This run uses the ASAP7 PDK with modified .lib files. The gates' delay, capacitance and power values were changed, so the results differ from those of the original ASAP7. The other PDK files (.lef, .gds, wire RC) are unchanged.

[src/rtl/time_keeper.sv]
// Time-of-day keeper: prescaled one-second tick, HH:MM:SS with up/down counting,
// manual adjust, validated preset load and 12/24-hour BCD display.
module time_keeper #(
    parameter int TICK_DIV = 100,
    parameter int CNT_W    = 7
) (
    input  logic             clk,
    input  logic             rst,
    input  logic             run_en,
    input  logic             up_down,
    input  logic             adj_min,
    input  logic             adj_hr,
    input  logic             mode_12h,
    input  logic             load,
    input  logic [4:0]       load_h,
    input  logic [5:0]       load_m,
    input  logic [5:0]       load_s,
    output logic [1:0]       hr_tens,
    output logic [3:0]       hr_units,
    output logic [2:0]       min_tens,
    output logic [3:0]       min_units,
    output logic [2:0]       sec_tens,
    output logic [3:0]       sec_units,
    output logic             pm,
    output logic             tick,
    output logic             day_wrap,
    output logic             load_err
);

    logic [CNT_W-1:0] presc;
    logic [5:0]       cur_sec;
    logic [5:0]       cur_min;
    logic [4:0]       cur_hr;
    logic             presc_end;
    logic             tick_int;
    logic             adj_any;
    logic             load_ok;
    logic [4:0]       disp_hr;

    assign presc_end = (presc == CNT_W'(TICK_DIV - 1));
    assign tick_int  = run_en && presc_end;
    assign adj_any   = adj_min || adj_hr;
    assign load_ok   = (load_h <= 5'd23) && (load_m <= 6'd59) && (load_s <= 6'd59);
    assign tick      = tick_int && !rst && !load && !adj_any;

    always_ff @(posedge clk) begin
        if (rst) begin
            presc    <= '0;
            cur_sec  <= '0;
            cur_min  <= '0;
            cur_hr   <= '0;
            day_wrap <= 1'b0;
            load_err <= 1'b0;
        end else begin
            day_wrap <= 1'b0;
            load_err <= 1'b0;
            if (load) begin
                if (load_ok) begin
                    cur_hr  <= load_h;
                    cur_min <= load_m;
                    cur_sec <= load_s;
                    presc   <= '0;
                end else begin
                    load_err <= 1'b1;
                end
            end else begin
                if (run_en)
                    presc <= presc_end ? '0 : presc + CNT_W'(1);
                // Adjust steps share the prescaler but swallow this cycle's tick.
                if (adj_any) begin
                    if (adj_min) begin
                        if (up_down) cur_min <= (cur_min == 6'd59) ? 6'd0 : cur_min + 6'd1;
                        else         cur_min <= (cur_min == 6'd0) ? 6'd59 : cur_min - 6'd1;
                    end
                    if (adj_hr) begin
                        if (up_down) cur_hr <= (cur_hr == 5'd23) ? 5'd0 : cur_hr + 5'd1;
                        else         cur_hr <= (cur_hr == 5'd0) ? 5'd23 : cur_hr - 5'd1;
                    end
                end else if (tick_int) begin
                    if (up_down) begin
                        if (cur_sec == 6'd59) begin
                            cur_sec <= 6'd0;
                            if (cur_min == 6'd59) begin
                                cur_min <= 6'd0;
                                if (cur_hr == 5'd23) begin
                                    cur_hr   <= 5'd0;
                                    day_wrap <= 1'b1;
                                end else begin
                                    cur_hr <= cur_hr + 5'd1;
                                end
                            end else begin
                                cur_min <= cur_min + 6'd1;
                            end
                        end else begin
                            cur_sec <= cur_sec + 6'd1;
                        end
                    end else begin
                        if (cur_sec == 6'd0) begin
                            cur_sec <= 6'd59;
                            if (cur_min == 6'd0) begin
                                cur_min <= 6'd59;
                                if (cur_hr == 5'd0) begin
                                    cur_hr   <= 5'd23;
                                    day_wrap <= 1'b1;
                                end else begin
                                    cur_hr <= cur_hr - 5'd1;
                                end
                            end else begin
                                cur_min <= cur_min - 6'd1;
                            end
                        end else begin
                            cur_sec <= cur_sec - 6'd1;
                        end
                    end
                end
            end
        end
    end

    always_comb begin
        disp_hr = cur_hr;
        if (mode_12h) begin
            if (cur_hr == 5'd0)
                disp_hr = 5'd12;
            else if (cur_hr > 5'd12)
                disp_hr = cur_hr - 5'd12;
        end
    end

    assign pm        = (cur_hr >= 5'd12);
    assign hr_tens   = 2'(disp_hr / 5'd10);
    assign hr_units  = 4'(disp_hr % 5'd10);
    assign min_tens  = 3'(cur_min / 6'd10);
    assign min_units = 4'(cur_min % 6'd10);
    assign sec_tens  = 3'(cur_sec / 6'd10);
    assign sec_units = 4'(cur_sec % 6'd10);

endmodule

[config.mk]
export PLATFORM = asap7
export DESIGN_NAME = time_keeper
export DESIGN_NICKNAME = d
export VERILOG_FILES = /design/src/rtl/time_keeper.sv
export SDC_FILE = /design/constraint.sdc
export NUM_CORES = 1
export LEC_CHECK = 0
export BC_NLDM_LIB_FILES = /design/modified/asap7sc7p5t_AO_RVT_FF_nldm_211120.lib /design/modified/asap7sc7p5t_INVBUF_RVT_FF_nldm_220122.lib /design/modified/asap7sc7p5t_OA_RVT_FF_nldm_211120.lib /design/modified/asap7sc7p5t_SIMPLE_RVT_FF_nldm_211120.lib /design/modified/asap7sc7p5t_SEQ_RVT_FF_nldm_220123.lib
export BUFFER_PORTS_ARGS = -buffer_cell BUFx4_ASAP7_75t_R
export CORE_ASPECT_RATIO = 1.4
export CORE_MARGIN = 1
export CORE_UTILIZATION = 50
export CORNER = BC
export CTS_CLUSTER_SIZE = 25
export DETAILED_ROUTE_END_ITERATION = 6
export GPL_TIMING_DRIVEN = 0
export HOLD_SLACK_MARGIN = 12.0
export PLACE_DENSITY = 0.73
export SYNTH_ARGS = -nofsm -noshare
export SYNTH_HDL_FRONTEND = slang
export SYNTH_SLANG_ARGS = --single-unit
[constraint.sdc]
# times in ps, capacitances in fF
create_clock -name clk -period 350 [get_ports clk]
set_input_delay 70 -clock clk [delete_from_list [all_inputs] [get_ports clk]]
set_output_delay 70 -clock clk [all_outputs]
set_load 2 [all_outputs]
[asap7_excerpts/config.mk]
# From asap7/config.mk (excerpt)
# The design's config.mk overrides what is set with ?=.
export DONT_USE_CELLS          = *x1p*_ASAP7* *xp*_ASAP7*
export DONT_USE_CELLS          += SDF* ICG*
export IO_PLACER_H             ?= M4
export IO_PLACER_V             ?= M5
export MIN_ROUTING_LAYER       ?= M2
export MIN_CLK_ROUTING_LAYER   ?= M4
export MAX_ROUTING_LAYER       ?= M7
[asap7_excerpts/tech.lef]
# From asap7/lef/asap7_tech_1x_201209.lef (excerpt)
LAYER M1
  TYPE ROUTING ;
  DIRECTION VERTICAL ;
  PITCH 0.036 ;
  WIDTH 0.018 ;
END M1
LAYER M2
  TYPE ROUTING ;
  DIRECTION HORIZONTAL ;
  WIDTH 0.018 ;
  PITCH 0.045 0.036 ;
END M2
LAYER M3
  TYPE ROUTING ;
  DIRECTION VERTICAL ;
  PITCH 0.036 ;
  WIDTH 0.018 ;
END M3
LAYER M4
  TYPE ROUTING ;
  DIRECTION HORIZONTAL ;
  PITCH 0.048 ;
  WIDTH 0.024 ;
END M4
LAYER M5
  TYPE ROUTING ;
  DIRECTION VERTICAL ;
  PITCH 0.048 ;
  WIDTH 0.024 ;
END M5
LAYER M6
  TYPE ROUTING ;
  DIRECTION HORIZONTAL ;
  PITCH 0.064 ;
  WIDTH 0.032 ;
END M6
LAYER M7
  TYPE ROUTING ;
  DIRECTION VERTICAL ;
  PITCH 0.064 ;
  WIDTH 0.032 ;
  TYPE ROUTING ;
  DIRECTION VERTICAL ;
END M7
# From asap7/lef/asap7sc7p5t_28_R_1x_220121a.lef (excerpt)
SITE asap7sc7p5t
  CLASS CORE ;
  SIZE 0.054 BY 0.270 ;
END asap7sc7p5t
[asap7_excerpts/setRC.tcl]
# From asap7/setRC.tcl (excerpt)
# kohm/um and fF/um, for estimates until the routed wires are extracted.
set_layer_rc -layer M2 -resistance 4.62311E-02 -capacitance 1.84542E-01
set_layer_rc -layer M3 -resistance 3.63251E-02 -capacitance 1.53955E-01
set_layer_rc -layer M4 -resistance 2.03083E-02 -capacitance 1.89434E-01
set_layer_rc -layer M5 -resistance 1.93005E-02 -capacitance 1.71593E-01
set_layer_rc -layer M6 -resistance 1.18619E-02 -capacitance 1.76146E-01
set_layer_rc -layer M7 -resistance 1.25311E-02 -capacitance 1.47030E-01
set_wire_rc -signal -resistance 3.23151E-02 -capacitance 1.73323E-01
set_wire_rc -clock -resistance 5.13971E-02 -capacitance 1.44549E-01
[asap7_excerpts/modified/cells.lib]
/* modified .lib: these are not the original PDK's values */
/* An excerpt, not the whole library; the values are the modified ones that the flow read. Cells:
   for some kinds of gate, the type with the most total area after synthesis of run 1. It also
   covers part of the worst setup path after layout of run 1. Some of that path's arcs have their
   delay table, with only the index points near the path's slews and loads. Of an arc's conditions,
   only those that set its delay on the path are kept. Further tables are examples, with their first
   few index points only. All files have the units and conditions of the first. Other cells,
   attributes and tables are omitted. */
/* /design/modified/asap7sc7p5t_AO_RVT_FF_nldm_211120.lib (modified) */
library (asap7sc7p5t_AO_RVT_FF_nldm_211120) {
  delay_model : table_lookup;
  capacitive_load_unit (1,ff);
  leakage_power_unit : "1pW";
  time_unit : "1ps";
  voltage_unit : "1V";
  input_threshold_pct_fall : 50;
  input_threshold_pct_rise : 50;
  nom_voltage : 0.77;
  output_threshold_pct_fall : 50;
  output_threshold_pct_rise : 50;
  slew_lower_threshold_pct_fall : 10;
  slew_lower_threshold_pct_rise : 10;
  slew_upper_threshold_pct_fall : 90;
  slew_upper_threshold_pct_rise : 90;
  lu_table_template (delay_template_7x7_x1) {
    variable_1 : input_net_transition;
    variable_2 : total_output_net_capacitance;
  }
  power_lut_template (power_template_7x7_x1) {
    variable_1 : input_transition_time;
    variable_2 : total_output_net_capacitance;
  }
  cell (AO21x1_ASAP7_75t_R) {
    area : 0.08748;
    leakage_power () {
      value : 96.7778;
    }
    pin (Y) {
      direction : output;
      function : "(A1 * A2) + (B)";
      timing () {
        related_pin : "B";
        timing_sense : positive_unate;
        timing_type : combinational;
        when : "(!A1 * A2)";
        cell_fall (delay_template_7x7_x1) {
          index_1 ("10, 20");
          index_2 ("1.44, 2.88");
          values ( \
            "13.7141, 16.55", \
            "15.2968, 18.1498" \
          );
        }
      }
      internal_power () {
        related_pin : "B";
        when : "(!A1 * !A2)";
        rise_power (power_template_7x7_x1) {
          index_1 ("5, 10, 20");
          index_2 ("0.72, 1.44");
          values ( \
            "0.145739, 0.152595", \
            "0.138741, 0.144383", \
            "0.134644, 0.139758" \
          );
        }
      }
    }
    pin (A1) {
      direction : input;
      capacitance : 0.570407;
      rise_capacitance : 0.570407;
      fall_capacitance : 0.562669;
    }
    pin (A2) {
      direction : input;
      capacitance : 0.583439;
      rise_capacitance : 0.583439;
      fall_capacitance : 0.583281;
    }
    pin (B) {
      direction : input;
      capacitance : 0.583706;
      rise_capacitance : 0.576673;
      fall_capacitance : 0.583706;
    }
  }
}
/* /design/modified/asap7sc7p5t_INVBUF_RVT_FF_nldm_220122.lib (modified) */
library (asap7sc7p5t_INVBUF_RVT_FF_nldm_211120) {
  lu_table_template (delay_template_7x7_x1) {
    variable_1 : input_net_transition;
    variable_2 : total_output_net_capacitance;
  }
  cell (BUFx2_ASAP7_75t_R) {
    area : 0.0729;
    leakage_power () {
      value : 79.1505;
    }
    pin (Y) {
      direction : output;
      function : "A";
    }
    pin (A) {
      direction : input;
      capacitance : 0.398159;
      rise_capacitance : 0.398159;
      fall_capacitance : 0.397927;
    }
  }
  cell (BUFx4_ASAP7_75t_R) {
    area : 0.10206;
    pin (Y) {
      direction : output;
      function : "A";
      timing () {
        related_pin : "A";
        timing_sense : positive_unate;
        timing_type : combinational;
        cell_fall (delay_template_7x7_x1) {
          index_1 ("5, 10, 20");
          index_2 ("2.88, 5.76, 11.52");
          values ( \
            "18.3789, 20.867, 24.998", \
            "19.8393, 22.373, 26.5189", \
            "23.204, 25.7229, 29.867" \
          );
        }
      }
    }
    pin (A) {
      direction : input;
      capacitance : 0.401557;
      rise_capacitance : 0.401557;
      fall_capacitance : 0.401227;
    }
  }
  cell (INVx1_ASAP7_75t_R) {
    area : 0.04374;
    leakage_power () {
      value : 44.358;
    }
    pin (Y) {
      direction : output;
      function : "!A";
      timing () {
        related_pin : "A";
        timing_sense : negative_unate;
        timing_type : combinational;
        cell_rise (delay_template_7x7_x1) {
          index_1 ("5, 10");
          index_2 ("0.72, 1.44, 2.88");
          values ( \
            "3.34624, 4.6186, 7.11009", \
            "4.2985, 5.70207, 8.18233" \
          );
        }
      }
    }
    pin (A) {
      direction : input;
      capacitance : 0.478601;
      rise_capacitance : 0.478575;
      fall_capacitance : 0.478601;
    }
  }
}
/* /design/modified/asap7sc7p5t_OA_RVT_FF_nldm_211120.lib (modified) */
library (asap7sc7p5t_OA_RVT_FF_nldm_211120) {
  lu_table_template (delay_template_7x7_x1) {
    variable_1 : input_net_transition;
    variable_2 : total_output_net_capacitance;
  }
  cell (OA21x2_ASAP7_75t_R) {
    area : 0.10206;
    leakage_power () {
      value : 179.957;
    }
    pin (Y) {
      direction : output;
      function : "(A1 * B) + (A2 * B)";
      timing () {
        related_pin : "A1";
        timing_sense : positive_unate;
        timing_type : combinational;
        cell_rise (delay_template_7x7_x1) {
          index_1 ("5, 10");
          index_2 ("1.44, 2.88");
          values ( \
            "10.7305, 12.4666", \
            "11.7331, 13.4697" \
          );
        }
      }
    }
    pin (A1) {
      direction : input;
      capacitance : 0.439033;
      rise_capacitance : 0.433185;
      fall_capacitance : 0.439033;
    }
    pin (A2) {
      direction : input;
      capacitance : 0.460428;
      rise_capacitance : 0.460428;
      fall_capacitance : 0.460379;
    }
    pin (B) {
      direction : input;
      capacitance : 0.451788;
      rise_capacitance : 0.451788;
      fall_capacitance : 0.446769;
    }
  }
}
/* /design/modified/asap7sc7p5t_SIMPLE_RVT_FF_nldm_211120.lib (modified) */
library (asap7sc7p5t_SIMPLE_RVT_FF_nldm_250407) {
  lu_table_template (delay_template_7x7) {
    variable_1 : input_net_transition;
    variable_2 : total_output_net_capacitance;
  }
  power_lut_template (power_template_7x7) {
    variable_1 : input_transition_time;
    variable_2 : total_output_net_capacitance;
  }
  cell (AND3x1_ASAP7_75t_R) {
    area : 0.08748;
    cell_leakage_power : 63.1927;
    leakage_power () {
      value : 63.1927;
    }
    pin (Y) {
      direction : output;
      function : "(A * B * C)";
      timing () {
        related_pin : "A";
        timing_sense : positive_unate;
        timing_type : combinational;
        cell_rise (delay_template_7x7) {
          index_1 ("5, 10, 20");
          index_2 ("0.72, 1.44");
          values ( \
            "8.97926, 10.4386", \
            "9.69511, 11.1464", \
            "11.1141, 12.573" \
          );
        }
      }
    }
    pin (A) {
      direction : input;
      capacitance : 0.463859;
      rise_capacitance : 0.46322;
      fall_capacitance : 0.463859;
    }
    pin (B) {
      direction : input;
      capacitance : 0.434837;
      rise_capacitance : 0.434837;
      fall_capacitance : 0.426906;
    }
    pin (C) {
      direction : input;
      capacitance : 0.458246;
      rise_capacitance : 0.458246;
      fall_capacitance : 0.449769;
    }
  }
  cell (MAJx2_ASAP7_75t_R) {
    area : 0.13122;
    cell_leakage_power : 111.202;
    leakage_power () {
      value : 111.202;
    }
    pin (Y) {
      direction : output;
      function : "(A * B) + (A * C) + (B * C)";
      timing () {
        related_pin : "A";
        timing_sense : positive_unate;
        timing_type : combinational;
        cell_rise (delay_template_7x7) {
          index_1 ("5, 10, 20");
          index_2 ("1.44, 2.88, 5.76");
          values ( \
            "15.5736, 17.983, 22.1049", \
            "16.9271, 19.3328, 23.4446", \
            "19.6046, 22.0031, 26.1054" \
          );
        }
      }
    }
    pin (A) {
      direction : input;
      capacitance : 0.547874;
      rise_capacitance : 0.547874;
      fall_capacitance : 0.54762;
    }
    pin (B) {
      direction : input;
      capacitance : 1.03808;
      rise_capacitance : 1.02891;
      fall_capacitance : 1.03808;
    }
    pin (C) {
      direction : input;
      capacitance : 0.89396;
      rise_capacitance : 0.891843;
      fall_capacitance : 0.89396;
    }
  }
  cell (NAND2x1_ASAP7_75t_R) {
    area : 0.08748;
    cell_leakage_power : 54.7671;
    leakage_power () {
      value : 54.7671;
    }
    pin (Y) {
      direction : output;
      function : "(!A) + (!B)";
      timing () {
        related_pin : "A";
        timing_sense : negative_unate;
        timing_type : combinational;
        cell_rise (delay_template_7x7) {
          index_1 ("10, 20");
          index_2 ("1.44, 2.88, 5.76");
          values ( \
            "11.8645, 15.9399, 23.9208", \
            "15.2785, 19.5146, 27.51" \
          );
        }
      }
    }
    pin (A) {
      direction : input;
      capacitance : 0.755286;
      rise_capacitance : 0.755286;
      fall_capacitance : 0.731717;
    }
    pin (B) {
      direction : input;
      capacitance : 0.756385;
      rise_capacitance : 0.755258;
      fall_capacitance : 0.756385;
    }
  }
  cell (NOR2x1_ASAP7_75t_R) {
    area : 0.08748;
    cell_leakage_power : 32.5698;
    leakage_power () {
      value : 32.5698;
    }
    pin (Y) {
      direction : output;
      function : "(!A * !B)";
      timing () {
        related_pin : "B";
        timing_sense : negative_unate;
        timing_type : combinational;
        cell_fall (delay_template_7x7) {
          index_1 ("5, 10, 20");
          index_2 ("1.44, 2.88");
          values ( \
            "6.07038, 8.8488", \
            "7.25786, 10.0634", \
            "9.1412, 12.4882" \
          );
        }
      }
    }
    pin (A) {
      direction : input;
      capacitance : 0.936918;
      rise_capacitance : 0.905365;
      fall_capacitance : 0.936918;
    }
    pin (B) {
      direction : input;
      capacitance : 0.949603;
      rise_capacitance : 0.949603;
      fall_capacitance : 0.947918;
    }
  }
  cell (OR3x1_ASAP7_75t_R) {
    area : 0.08748;
    cell_leakage_power : 80.0874;
    leakage_power () {
      value : 80.0874;
    }
    pin (Y) {
      direction : output;
      function : "(A) + (B) + (C)";
      timing () {
        related_pin : "A";
        timing_sense : positive_unate;
        timing_type : combinational;
        cell_rise (delay_template_7x7) {
          index_1 ("5, 10");
          index_2 ("0.72, 1.44");
          values ( \
            "7.28944, 8.80825", \
            "8.31631, 9.83704" \
          );
        }
      }
    }
    pin (A) {
      direction : input;
      capacitance : 0.640621;
      rise_capacitance : 0.640621;
      fall_capacitance : 0.639418;
    }
    pin (B) {
      direction : input;
      capacitance : 0.600923;
      rise_capacitance : 0.589431;
      fall_capacitance : 0.600923;
    }
    pin (C) {
      direction : input;
      capacitance : 0.633343;
      rise_capacitance : 0.6205;
      fall_capacitance : 0.633343;
    }
  }
  cell (XNOR2x2_ASAP7_75t_R) {
    area : 0.16038;
    cell_leakage_power : 128.123;
    leakage_power () {
      value : 128.123;
    }
    pin (Y) {
      direction : output;
      function : "(A * B) + (!A * !B)";
      timing () {
        related_pin : "B";
        timing_sense : non_unate;
        timing_type : combinational;
        cell_rise (delay_template_7x7) {
          index_1 ("5, 10, 20");
          index_2 ("1.44, 2.88");
          values ( \
            "19.4692, 21.6514", \
            "20.8781, 23.0535", \
            "23.407, 25.5811" \
          );
        }
      }
      internal_power () {
        related_pin : "B";
        rise_power (power_template_7x7) {
          index_1 ("5, 10");
          index_2 ("1.44, 2.88, 5.76");
          values ( \
            "1.48626, 1.50972, 1.52962", \
            "1.47206, 1.49411, 1.51524" \
          );
        }
      }
    }
    pin (A) {
      direction : input;
      capacitance : 1.04977;
      rise_capacitance : 1.04356;
      fall_capacitance : 1.04977;
    }
    pin (B) {
      direction : input;
      capacitance : 0.98391;
      rise_capacitance : 0.98391;
      fall_capacitance : 0.89067;
    }
  }
}
/* /design/modified/asap7sc7p5t_SEQ_RVT_FF_nldm_220123.lib (modified) */
library (asap7sc7p5t_SEQ_RVT_FF_nldm_220123) {
  lu_table_template (delay_template_7x7) {
    variable_1 : input_net_transition;
    variable_2 : total_output_net_capacitance;
  }
  power_lut_template (passive_power_template_7x1) {
    variable_1 : input_transition_time;
  }
  cell (DFFHQNx1_ASAP7_75t_R) {
    area : 0.2916;
    leakage_power () {
      value : 123.572;
    }
    pin (QN) {
      direction : output;
      function : "IQN";
      timing () {
        related_pin : "CLK";
        timing_sense : non_unate;
        timing_type : rising_edge;
        cell_fall (delay_template_7x7) {
          index_1 ("10, 20, 40, 80");
          index_2 ("2.88, 5.76");
          values ( \
            "24.1332, 29.0942", \
            "25.6507, 30.6134", \
            "27.8459, 32.8084", \
            "30.7415, 35.7085" \
          );
        }
      }
    }
    pin (CLK) {
      direction : input;
      capacitance : 0.480249;
      rise_capacitance : 0.476053;
      fall_capacitance : 0.480249;
      internal_power () {
        when : "(!D * !QN)";
        fall_power (passive_power_template_7x1) {
          index_1 ("5, 10, 20");
          values ( \
            "0.635046, 0.62992, 0.625358" \
          );
        }
      }
    }
    pin (D) {
      direction : input;
      capacitance : 0.571642;
      rise_capacitance : 0.571642;
      fall_capacitance : 0.569716;
    }
    ff (IQN,IQNN) {
      clocked_on : "CLK";
      next_state : "!D";
    }
  }
}
# results with the modified .lib
# Use of the excerpt's cells after synthesis of run 1
# lib_cell count total_area_um2
set synth_cell_usage {}
lappend synth_cell_usage {DFFHQNx1 26 7.582}
lappend synth_cell_usage {XNOR2x2 20 3.208}
lappend synth_cell_usage {AO21x1 33 2.887}
lappend synth_cell_usage {OA21x2 25 2.552}
lappend synth_cell_usage {AND3x1 29 2.537}
lappend synth_cell_usage {BUFx2 29 2.114}
lappend synth_cell_usage {NAND2x1 24 2.100}
lappend synth_cell_usage {NOR2x1 18 1.575}
lappend synth_cell_usage {OR3x1 17 1.487}
lappend synth_cell_usage {INVx1 31 1.356}
lappend synth_cell_usage {MAJx2 2 0.262}
lappend synth_cell_usage {{types not in the excerpt (29)} 128 15.761}
lappend synth_cell_usage {total 382 43.419}

# Cell delays on the worst setup path of the routed design of run 1
# With extracted wires. A load is pins plus wire; the timer also models wire resistance, so a delay can differ from the table's value at that load.
dict set report layout_path_start {
  kind {register to output}
  launch_clk_at_ps 39.1
}
# lib_cell arc edge_in_out input_wire_delay_ps input_transition_ps load_fF arc_delay_ps
set layout_arcs {}
lappend layout_arcs {DFFHQNx1 {CLK to QN} {rise to fall} 0.0 20.1 3.53 26.6}
lappend layout_arcs {BUFx4f {A to Y} {fall to fall} 0.4 16.3 8.69 19.0}
lappend layout_arcs {NAND2x1 {A to Y} {fall to rise} 1.9 16.2 1.54 14.2}
lappend layout_arcs {NOR2x1 {B to Y} {rise to fall} 0.1 16.4 1.47 8.5}
lappend layout_arcs {AO21x1 {B to Y} {fall to fall} 0.1 13.2 1.58 14.4}
lappend layout_arcs {XNOR2x2 {B to Y} {fall to rise} 0.2 8.8 1.23 20.2}
lappend layout_arcs {XNOR2x2 {B to Y} {rise to fall} 0.1 7.9 0.54 22.7}
lappend layout_arcs {BUFx4 {A to Y} {fall to fall} 0.0 6.0 2.24 18.1}
dict set report layout_capture {
  arrival_ps 185.7
  t_required_ps 280.0
  slack_ps 94.3
}

# results with the modified .lib
==> impl_metrics.py, run 1 <==
metrics = {
    "run_status": {
        "status": "finished, final reports clean",
    },
    "detailed_routing": {
        "wl_um": 963,
        "drt_iter0_markers": 73,
        "first_pass_iters": 4,
        "drc": 0,
        "vias": 3667,
        "vias_per_cell": 7.162,
        "wl_per_cell_um": 1.881,
        "ant_nets": 0,
    },
    "clock_network": {
        "postCtsResizedCells": 0,
        "clkLatencyLatePin_ps": 40,
        "cts-buffers-inserted": 3,
        "cts_setup_buffers": 0,
        "ctsHtreeMaxLevel": 1,
        "postCtsHoldBufs": 0,
        "clockBufferDepth": 2,
        "cts_tree": "built",
        "worst_setup_hold_path_clk_slew_ps": 21,
        "clock-sinks": 26,
        "cts-root-buf": "BUFx4",
    },
    "sta": {
        "slew_violations": 0,
        "tightest_slew_ps": 38.78,
        "relSlewSlack_pct": 87.88,
        "hold_viol": 0,
        "layout_setup_ws_ps": 94.25,
        "period_share_pct": 73.07,
        "period_minus_slack_ps": 255.7,
        "tns_ps": 0,
        "clock.fmax_mhz": 3910,
        "finalSetupViolCount": 0,
        "rsz0062_at_grt": "false",
        "final.setup_skew_ps": 2.798,
    },
    "critical_path": {
        "r2r_setup_slack_ps": 205,
        "crit_path_end_kind": "output port",
        "path_buf_inv": 2,
        "timing.critical_path.from": "cur_min[3]",
        "cp.arrival_ps": 186,
        "start_kind": "flip-flop",
        "crit_top_cell": "XNOR2x2",
        "slowest_stage": "DFFHQNx1",
        "path_max_fanout": 10,
        "r2r_start": "cur_sec[4]",
        "cp_cell_sequence": "BUFx4f > NAND2x1 > NOR2x1 > AO21x1 > XNOR2x2 > XNOR2x2 > BUFx4",
        "required_ps": 280,
        "crit_family": "XOR/XNOR gates",
        "slowest_delay_ps": 27,
        "crit_type": "reg -> out",
    },
    "yosys": {
        "ys_seq_area_share_pct": 17.46,
        "yosysUniqueCellTypes": 40,
        "ys.flop_type": "DFFHQNx1",
        "synthCells": 382,
        "avgSynthCellArea_um2": 0.1137,
        "async_reset_ff_share_pct": 0,
        "synth_nets": 407,
        "netlist_top_cells_area": "DFFHQNx1 17%, XNOR2x2 7.4%, AO21x1 6.6%",
        "syn-cell-area_um2": 43.42,
        "synth_area_leader_cell": "DFFHQNx1",
        "synth_top_area_share_pct": 17.46,
        "yosys_register_bits": 26,
        "yosys_warnings": 1,
    },
    "placement": {
        "placed_cells": 508,
        "pre_cts_ws_ps": 99.43,
        "place_congestion": 0.5517,
        "post-dp-hpwl_um": 755.1,
        "port_buffers": 46,
    },
    "final_layout": {
        "layout_commonest_cell": "BUFx4",
        "final-instance-count-excl-fill": 512,
        "layout-drive-gt1-share_pct": 43.75,
        "area_growth_pct": 17.09,
        "n_antenna_cell": 0,
        "post-route-util_pct": 60.12,
        "n_fill_cell": 529,
        "nNetsFinal": 458,
        "most-common-layout-cells": "49 x BUFx4, 33 x AO21x1, 31 x INVx1",
    },
    "pwr": {
        "p_leak_nw": 34.11,
        "vdd_drop_max_mv": 2.127,
        "powerDensity_nw_per_um2": 8723,
        "power_mw": 0.4435,
    },
    "global_routing": {
        "track_usage_pct": 9.373,
        "grt_start_max_net_pins": 16,
        "grt_pass1_vias": 3555,
        "grt_overflow": 0,
        "grt_pass1_wl_um": 1589,
    },
    "floorplanning": {
        "num_rows": 40,
        "die_h_um": 13.03,
        "io_pins": 49,
        "core-area_um2": 84.56,
        "initial_core_util_pct": 51.34,
        "die_w_um": 9.875,
        "die_area_um2": 128.6,
    },
    "hold_path": {
        "worstHoldPathType": "reg -> reg",
        "hp-start": "presc[4]",
    },
    "run": {
        "drv_cap": 0,
    },
}
synthesized netlist by cell type, types with 3 or more instances:
| cell type | number |
|---|---|
| AOI211x1 | 3 |
| INVx1 | 31 |
| BUFx2 | 29 |
| XNOR2x2 | 20 |
| NOR2x1 | 18 |
| AO21x1 | 33 |
| XOR2x2 | 3 |
| OAI21x1 | 10 |
| AND3x1 | 29 |
| AND5x1 | 8 |
| AND2x2 | 12 |
| OR3x1 | 17 |
| BUFx3 | 6 |
| OR2x2 | 7 |
| DFFHQNx1 | 26 |
| AO32x1 | 6 |
| OR4x1 | 6 |
| NOR3x1 | 3 |
| NAND2x1 | 24 |
| BUFx6f | 7 |
| AOI21x1 | 9 |
| OA211x2 | 16 |
| AND4x1 | 10 |
| OA21x2 | 25 |
stage by stage:
stage,hold WS [ps],instance area [um2]
6_report,21.66,50.84
5_1_grt,22.40,50.84
4_1_cts,21.59,50.84
3_5_place_dp,21.45,50.45
3_3_place_gp,21.59,50.45
2_1_floorplan,20.58,43.42
routing by layer:
| metal | vias to the layer above | global-route usage, % | wire length (um) |
|---|---|---|---|
| M7 | - | 0 | 0 |
| M1 | 1448 | - | - |
| M3 | 195 | 22.20 | 532 |
| M5 | 0 | 2.403 | 26 |
| M2 | 1993 | 18.48 | 327 |
| M4 | 31 | 1.767 | 78 |
| M6 | 0 | 0 | 0 |
registers in the layout (all words and copies together) (netlist names):
register,cells
cur_min,6
load_err,1
cur_hr,5
presc,7
day_wrap,1
cur_sec,6
final timing paths:
check,end,cells after the start
setup / recovery,min_units[2],7
hold / removal,presc[4],1
setup reg to reg,cur_hr[3],9
hold reg to reg,presc[4],1
worst reg2reg max path, stage delays in order, from the launching register on:
cell and delay (ps):
DFFHQNx1 23, BUFx6f 16, NOR2x2 9, AND5x1 17, OA31x2 16, OA211x2 14, BUFx6f 14, NAND2x1 6
OA211x2 17, BUFx6f 11
logic make-up (layout without fill, tap and decap cells):
logic type,Yosys count,in the layout,share of synthesized area (%)
xor gates and xnor gates,25,25,9.302
adders and majority gates,2,2,0.6044
DFF,26,26,17.46
and+or+nand+nor,140,140,31.13
buffers and inverters,75,125,11.95
AOI/OAI and AO/OA,114,114,29.55
report_power, final:
group          switching [mW]  leakage [nW]  internal, mW  total [mW]
Clock                  0.0350         0.296        0.0194      0.0544
Sequential            0.00524          3.47         0.107       0.112
Combinational           0.114          30.3         0.163       0.277
cell type report:
| class | count | area [um2] | share of cell area [%] |
|---|---|---|---|
| plain buffers | 43 | 3.776 | 7.428 |
| clock buffers | 3 | 0.3062 | 0.6022 |
| clock inverters | 1 | 0.08748 | 0.1721 |
| inverters | 32 | 1.414 | 2.782 |
| multi-input cells | 281 | 30.65 | 60.28 |
| flip-flops and latches | 26 | 7.582 | 14.91 |
| well taps | 80 | 2.333 | 4.588 |
| repair buffers | 46 | 4.695 | 9.234 |
Note: power is estimated with default switching activity, not from simulation.
==> inputs of run 2 (changes only) <==
PLACE_DENSITY = 0.75   (was 0.73)
clock period = 220 ps   (was 350 ps; I/O delays follow)
# results with the modified .lib
==> impl_metrics.py, run 2 (synthesis gave the netlist of run 1 again) <==
metrics = {
    "run_status": {
        "status": "finished, final reports clean",
    },
    "floorplanning": {
        "die_h_um": 13.03,
        "io_pins": 49,
        "num_rows": 40,
        "die_w_um": 9.875,
        "die_area_um2": 128.6,
        "initial_core_util_pct": 51.34,
        "core-area_um2": 84.56,
    },
    "pwr": {
        "p_sw_share_pct": 34.65,
        "powerDensity_nw_per_um2": 13860,
        "power_mw": 0.7178,
        "power_frac_comb_pct": 62.2,
        "p_leak_nw": 35.32,
        "p_int_mw": 0.4690,
        "p_seq_share_pct": 25.6,
        "vdd_drop_max_mv": 4.126,
        "switchingPower_mw": 0.2487,
        "p_clk_share_pct": 12.2,
    },
    "final_layout": {
        "post-route-util_pct": 61.22,
        "n_antenna_cell": 0,
        "layout_commonest_cell": "BUFx4",
        "top_register": "presc",
        "largestRegisters": "presc (7), cur_min (6), cur_sec (6)",
        "nNetsFinal": 464,
        "layout-drive-gt1-share_pct": 45.43,
        "most-common-layout-cells": "49 x BUFx4, 33 x AO21x1, 30 x INVx1",
        "largest_register_ffs": 7,
        "final-instance-count-excl-fill": 518,
        "design_area_um2": 51.77,
        "area_growth_pct": 19.24,
    },
    "clock_network": {
        "worst_setup_hold_path_clk_slew_ps": 21,
        "clkLatencyLatePin_ps": 39,
        "clockBufferDepth": 2,
        "clock-sinks": 26,
        "cts_tree": "built",
        "postCtsHoldBufs": 0,
        "cts-root-buf": "BUFx4",
        "cts-buffers-inserted": 3,
        "ctsHtreeMaxLevel": 1,
    },
    "critical_path": {
        "r2r-end": "cur_hr[3]",
        "required_ps": 176,
        "slowest_delay_ps": 34,
        "cp.arrival_ps": 171,
        "slowest_stage": "DFFHQNx2",
        "r2r_start": "cur_min[4]",
        "start_kind": "flip-flop",
        "cp_cell_sequence": "XOR2x2 > AO21x1 > AND4x1 > XNOR2x2 > BUFx4",
        "timing.critical_path.from": "cur_min[5]",
        "crit_family": "XOR/XNOR gates",
        "r2r_cells": 10,
        "crit_type": "reg -> out",
        "crit_path_end_kind": "output port",
        "r2r_setup_slack_ps": 66,
        "path_buf_inv": 1,
        "path_max_fanout": 12,
    },
    "global_routing": {
        "grt_pass1_wl_um": 1578,
        "grt_overflow": 0,
        "grt_start_max_net_pins": 17,
        "track_usage_pct": 9.275,
        "grt_pass1_vias": 3503,
    },
    "placement": {
        "place_congestion": 0.5476,
        "post-dp-hpwl_um": 746.7,
        "place_area_um2": 50.45,
        "port_buffers": 46,
        "placed_cells": 508,
        "pre_cts_ws_ps": 21.24,
    },
    "sta": {
        "clock.fmax_mhz": 4643,
        "hold_viol": 0,
        "period_minus_slack_ps": 215.4,
        "relSlewSlack_pct": 88.27,
        "final.setup_skew_ps": 1.703,
        "period_share_pct": 97.90,
        "finalSetupViolCount": 0,
        "rsz0062_at_grt": "false",
        "tns_ps": 0,
        "whs_ps": 21.53,
        "tightest_slew_ps": 37.53,
        "layout_setup_ws_ps": 4.616,
        "slew_violations": 0,
    },
    "detailed_routing": {
        "drc": 0,
        "first_pass_iters": 3,
        "ant_nets": 0,
        "vias_per_cell": 7.228,
        "vias": 3744,
        "wl_um": 976,
        "drt_iter0_markers": 61,
        "wl_per_cell_um": 1.884,
    },
    "run": {
        "drv_cap": 0,
    },
    "hold_path": {
        "hp-start": "presc[4]",
        "whs_path_depth": 1,
        "worstHoldEndpoint": "presc[4]",
        "worstHoldPathType": "reg -> reg",
    },
}
==> run 2: how the worst max path moves through the flow <==
stage / to / slack (ps) / depth (start not counted)
3_3_place_gp: tick / 21 / 6
5_1_grt: min_units[1] / 0.5 / 8
3_5_place_dp: tick / 21 / 6
6_report: min_units[2] / 5 / 5
4_1_cts: min_units[2] / 0.08 / 7
2_1_floorplan: hr_units[1] / 50 / 6
==> run 2: power groups by stage <==
| stage | Sequential [mW] | Clock (mW) | Combinational, mW |
|---|---|---|---|
| finish | 0.184 | 0.0874 | 0.446 |
| global route | 0.185 | 0.0941 | 0.464 |
| CTS | 0.182 | 0.0892 | 0.441 |
| detailed placement | 0.185 | 0 | 0.438 |
| global placement | 0.185 | 0 | 0.436 |
| floorplan | 0.184 | 0 | 0.354 |
==> run 2: what timing repair did <==
action	in CTS	in global routing
endpoints found under the setup margin	5	3
setup buffers	5	5
hold endpoints to repair	0	0
resized for setup	5	9
==> run 2: cell type report <==
class                   count  area (um2)
plain buffers              39       3.674
clock inverters             1     0.08748
repair buffers             56       5.570
well taps                  80       2.333
fillers                   503       32.79
inverters                  32       1.443
clock buffers               3      0.3062
multi-input cells         281       30.76
flip-flops and latches     26       7.596
==> run 2: routing by layer <==
layer,track usage (%),routed length [um],up-vias
M1,-,-,1460
M2,18.83,344,2027
M3,21.08,518,226
M4,1.609,80,31
M5,3.094,34,0
M6,0,0,0
M7,0,0,-
==> run 2: worst reg2reg max path, delay by kind of cell, from the launching register on <==
kind                   cells  stage delay, ps
AO/OA/AOI/OAI              3              43
buffers and inverters      4              51
flip-flops                 1              23
AND/OR/NAND/NOR            3              36
==> inputs of run 3 (changes only) <==
CORE_ASPECT_RATIO = 1.25   (was 1.4)
RECOVER_POWER = 25   (was unset)
# results with the modified .lib
==> impl_metrics.py, run 3 (synthesis gave the netlist of run 1 again) <==
metrics = {
    "global_routing": {
        "grt_use_m2_pct": 18.00,
        "grt_pass1_wl_um": 1565,
        "grt_use_m3_pct": 21.86,
        "grt_pass1_vias": 3537,
        "track_usage_pct": 9.211,
        "grt-busiest-layer": "M3",
        "grt_overflow": 0,
        "grt_use_m4_pct": 1.708,
        "grt_start_max_net_pins": 17,
    },
    "detailed_routing": {
        "drt_iter0_markers": 80,
        "first_pass_iters": 4,
        "vias_per_cell": 7.071,
        "routed-wl-m4_um": 70,
        "drc": 0,
        "m2_length_um": 343,
        "wl_per_cell_um": 1.871,
        "vias": 3670,
        "ant_nets": 0,
        "wl_m3_um": 528,
        "wl_um": 971,
    },
    "placement": {
        "pre_cts_ws_ps": 21.92,
        "place_congestion": 0.5521,
        "place_area_um2": 50.33,
        "port_buffers": 46,
        "post-dp-hpwl_um": 737.7,
    },
    "sta": {
        "tightest_slew_ps": 37.81,
        "period_minus_slack_ps": 215.6,
        "finalSetupViolCount": 0,
        "hold_viol": 0,
        "period_share_pct": 98.00,
        "slew_violations": 0,
        "layout_setup_ws_ps": 4.410,
        "relSlewSlack_pct": 88.18,
        "clock.fmax_mhz": 4638,
        "final.setup_skew_ps": 4.402,
    },
    "floorplanning": {
        "num_rows": 38,
        "die_w_um": 10.33,
        "io_pins": 49,
        "core-area_um2": 84.77,
        "initial_core_util_pct": 51.22,
        "die_area_um2": 128.3,
        "die_h_um": 12.42,
    },
    "critical_path": {
        "slowest_delay_ps": 23,
        "slowest_stage": "DFFHQNx1",
        "crit_top_cell": "XNOR2x2",
        "start_kind": "flip-flop",
        "crit_path_end_kind": "output port",
        "cp.arrival_ps": 172,
        "path_max_fanout": 9,
        "crit_type": "reg -> out",
        "cp_cell_sequence": "BUFx6f > INVx3 > MAJx2 > AO21x1 > XNOR2x2 > XNOR2x2 > BUFx4",
        "required_ps": 176,
    },
    "hold_path": {
        "worstHoldPathType": "reg -> reg",
    },
    "final_layout": {
        "multi_input_area_um2": 30.76,
        "layout_commonest_cell": "BUFx4",
        "top_register": "presc",
        "design_area_um2": 51.98,
        "most-common-layout-cells": "46 x BUFx4, 33 x AO21x1, 30 x INVx1",
        "nNetsFinal": 469,
        "n_antenna_cell": 0,
        "final-seq-area_um2": 7.596,
        "layout-drive-gt1-share_pct": 46.05,
        "area_growth_pct": 19.71,
        "largestRegisters": "presc (7), cur_min (6), cur_sec (6)",
        "largest_register_ffs": 7,
        "n_fill_cell": 514,
    },
    "clock_network": {
        "ctsHtreeMaxLevel": 1,
        "cts-buffers-inserted": 3,
        "postCtsHoldBufs": 0,
        "cts-root-buf": "BUFx2",
        "cts_tree": "built",
        "clock-sinks": 26,
        "clkLatencyLatePin_ps": 37,
        "clockBufferDepth": 2,
        "worst_setup_hold_path_clk_slew_ps": 34,
    },
    "run_status": {
        "status": "finished, final reports clean",
    },
    "pwr": {
        "vdd_drop_max_mv": 3.502,
        "powerDensity_nw_per_um2": 13640,
        "p_leak_nw": 35.83,
    },
    "run": {
        "drv_cap": 0,
    },
}
==> run 3: cell count changes in the layout (fill, tap and decap cells not counted), sizes merged <==
cell	change
BUF	+5
==> run 3: layout make-up <==
cell class	count	share of cell area, %
clock inverter	1	0.1683
sequential	26	14.61
clock buffer	3	0.4208
buffer	40	7.069
tap	76	4.264
multi-input combinational	281	59.19
inverter	32	2.777
timing repair buffer	60	11.50
==> run 3: per-layer routing <==
layer | share of wire (%) | up-vias
M1 | - | 1471
M2 | 35 | 1992
M3 | 54 | 180
M4 | 7.2 | 27
M5 | 2.9 | 0
M6 | 0 | 0
M7 | 0 | -
==> run 3: power breakdown <==
group / switching [mW] / total (mW) / internal [mW]
Sequential: 0.0107 / 0.182 / 0.171
Clock: 0.0555 / 0.0746 / 0.0191
Combinational: 0.182 / 0.453 / 0.271
==> run 3: path summary, 6_finish.rpt <==
kind	startpoint	endpoint	slack (ps)	cells after the start
setup / recovery	cur_min[2]	min_units[2]	4	7
hold / removal	presc[4]	presc[4]	22	1
setup reg to reg	cur_sec[4]	cur_hr[3]	64	10
hold reg to reg	presc[4]	presc[4]	22	1
==> run 3: repair_timing <==
| action | 4_1_cts | 5_1_grt |
|---|---|---|
| setup buffers | 3 | 11 |
| resized for setup | 4 | 8 |
| setup endpoints to repair | 5 | 5 |
==> run 3: critical path: cells and delay by family (launching register included) <==
family                     cells  cell delay (ps)
xor gates and xnor gates       2               42
buffers and inverters          3               38
DFF                            1               23
adders and majority gates      1               18
AOI/OAI and AO/OA              1               12
==> run 3: stage by stage <==
step | std cells | setup TNS (ps) | utilization, % | power [mW] | hold slack, ps
global route | 519 | -1.277 | 61.32 | 0.7334 | 22.63
global placement | 504 | 0 | 59.37 | 0.6210 | 21.54
floorplan | 382 | 0 | - | 0.5378 | 20.58
CTS | 509 | 0 | 59.94 | 0.6985 | 22.12
detailed placement | 504 | 0 | 59.37 | 0.6236 | 21.48
finish | 519 | 0 | 61.32 | 0.7088 | 22.31
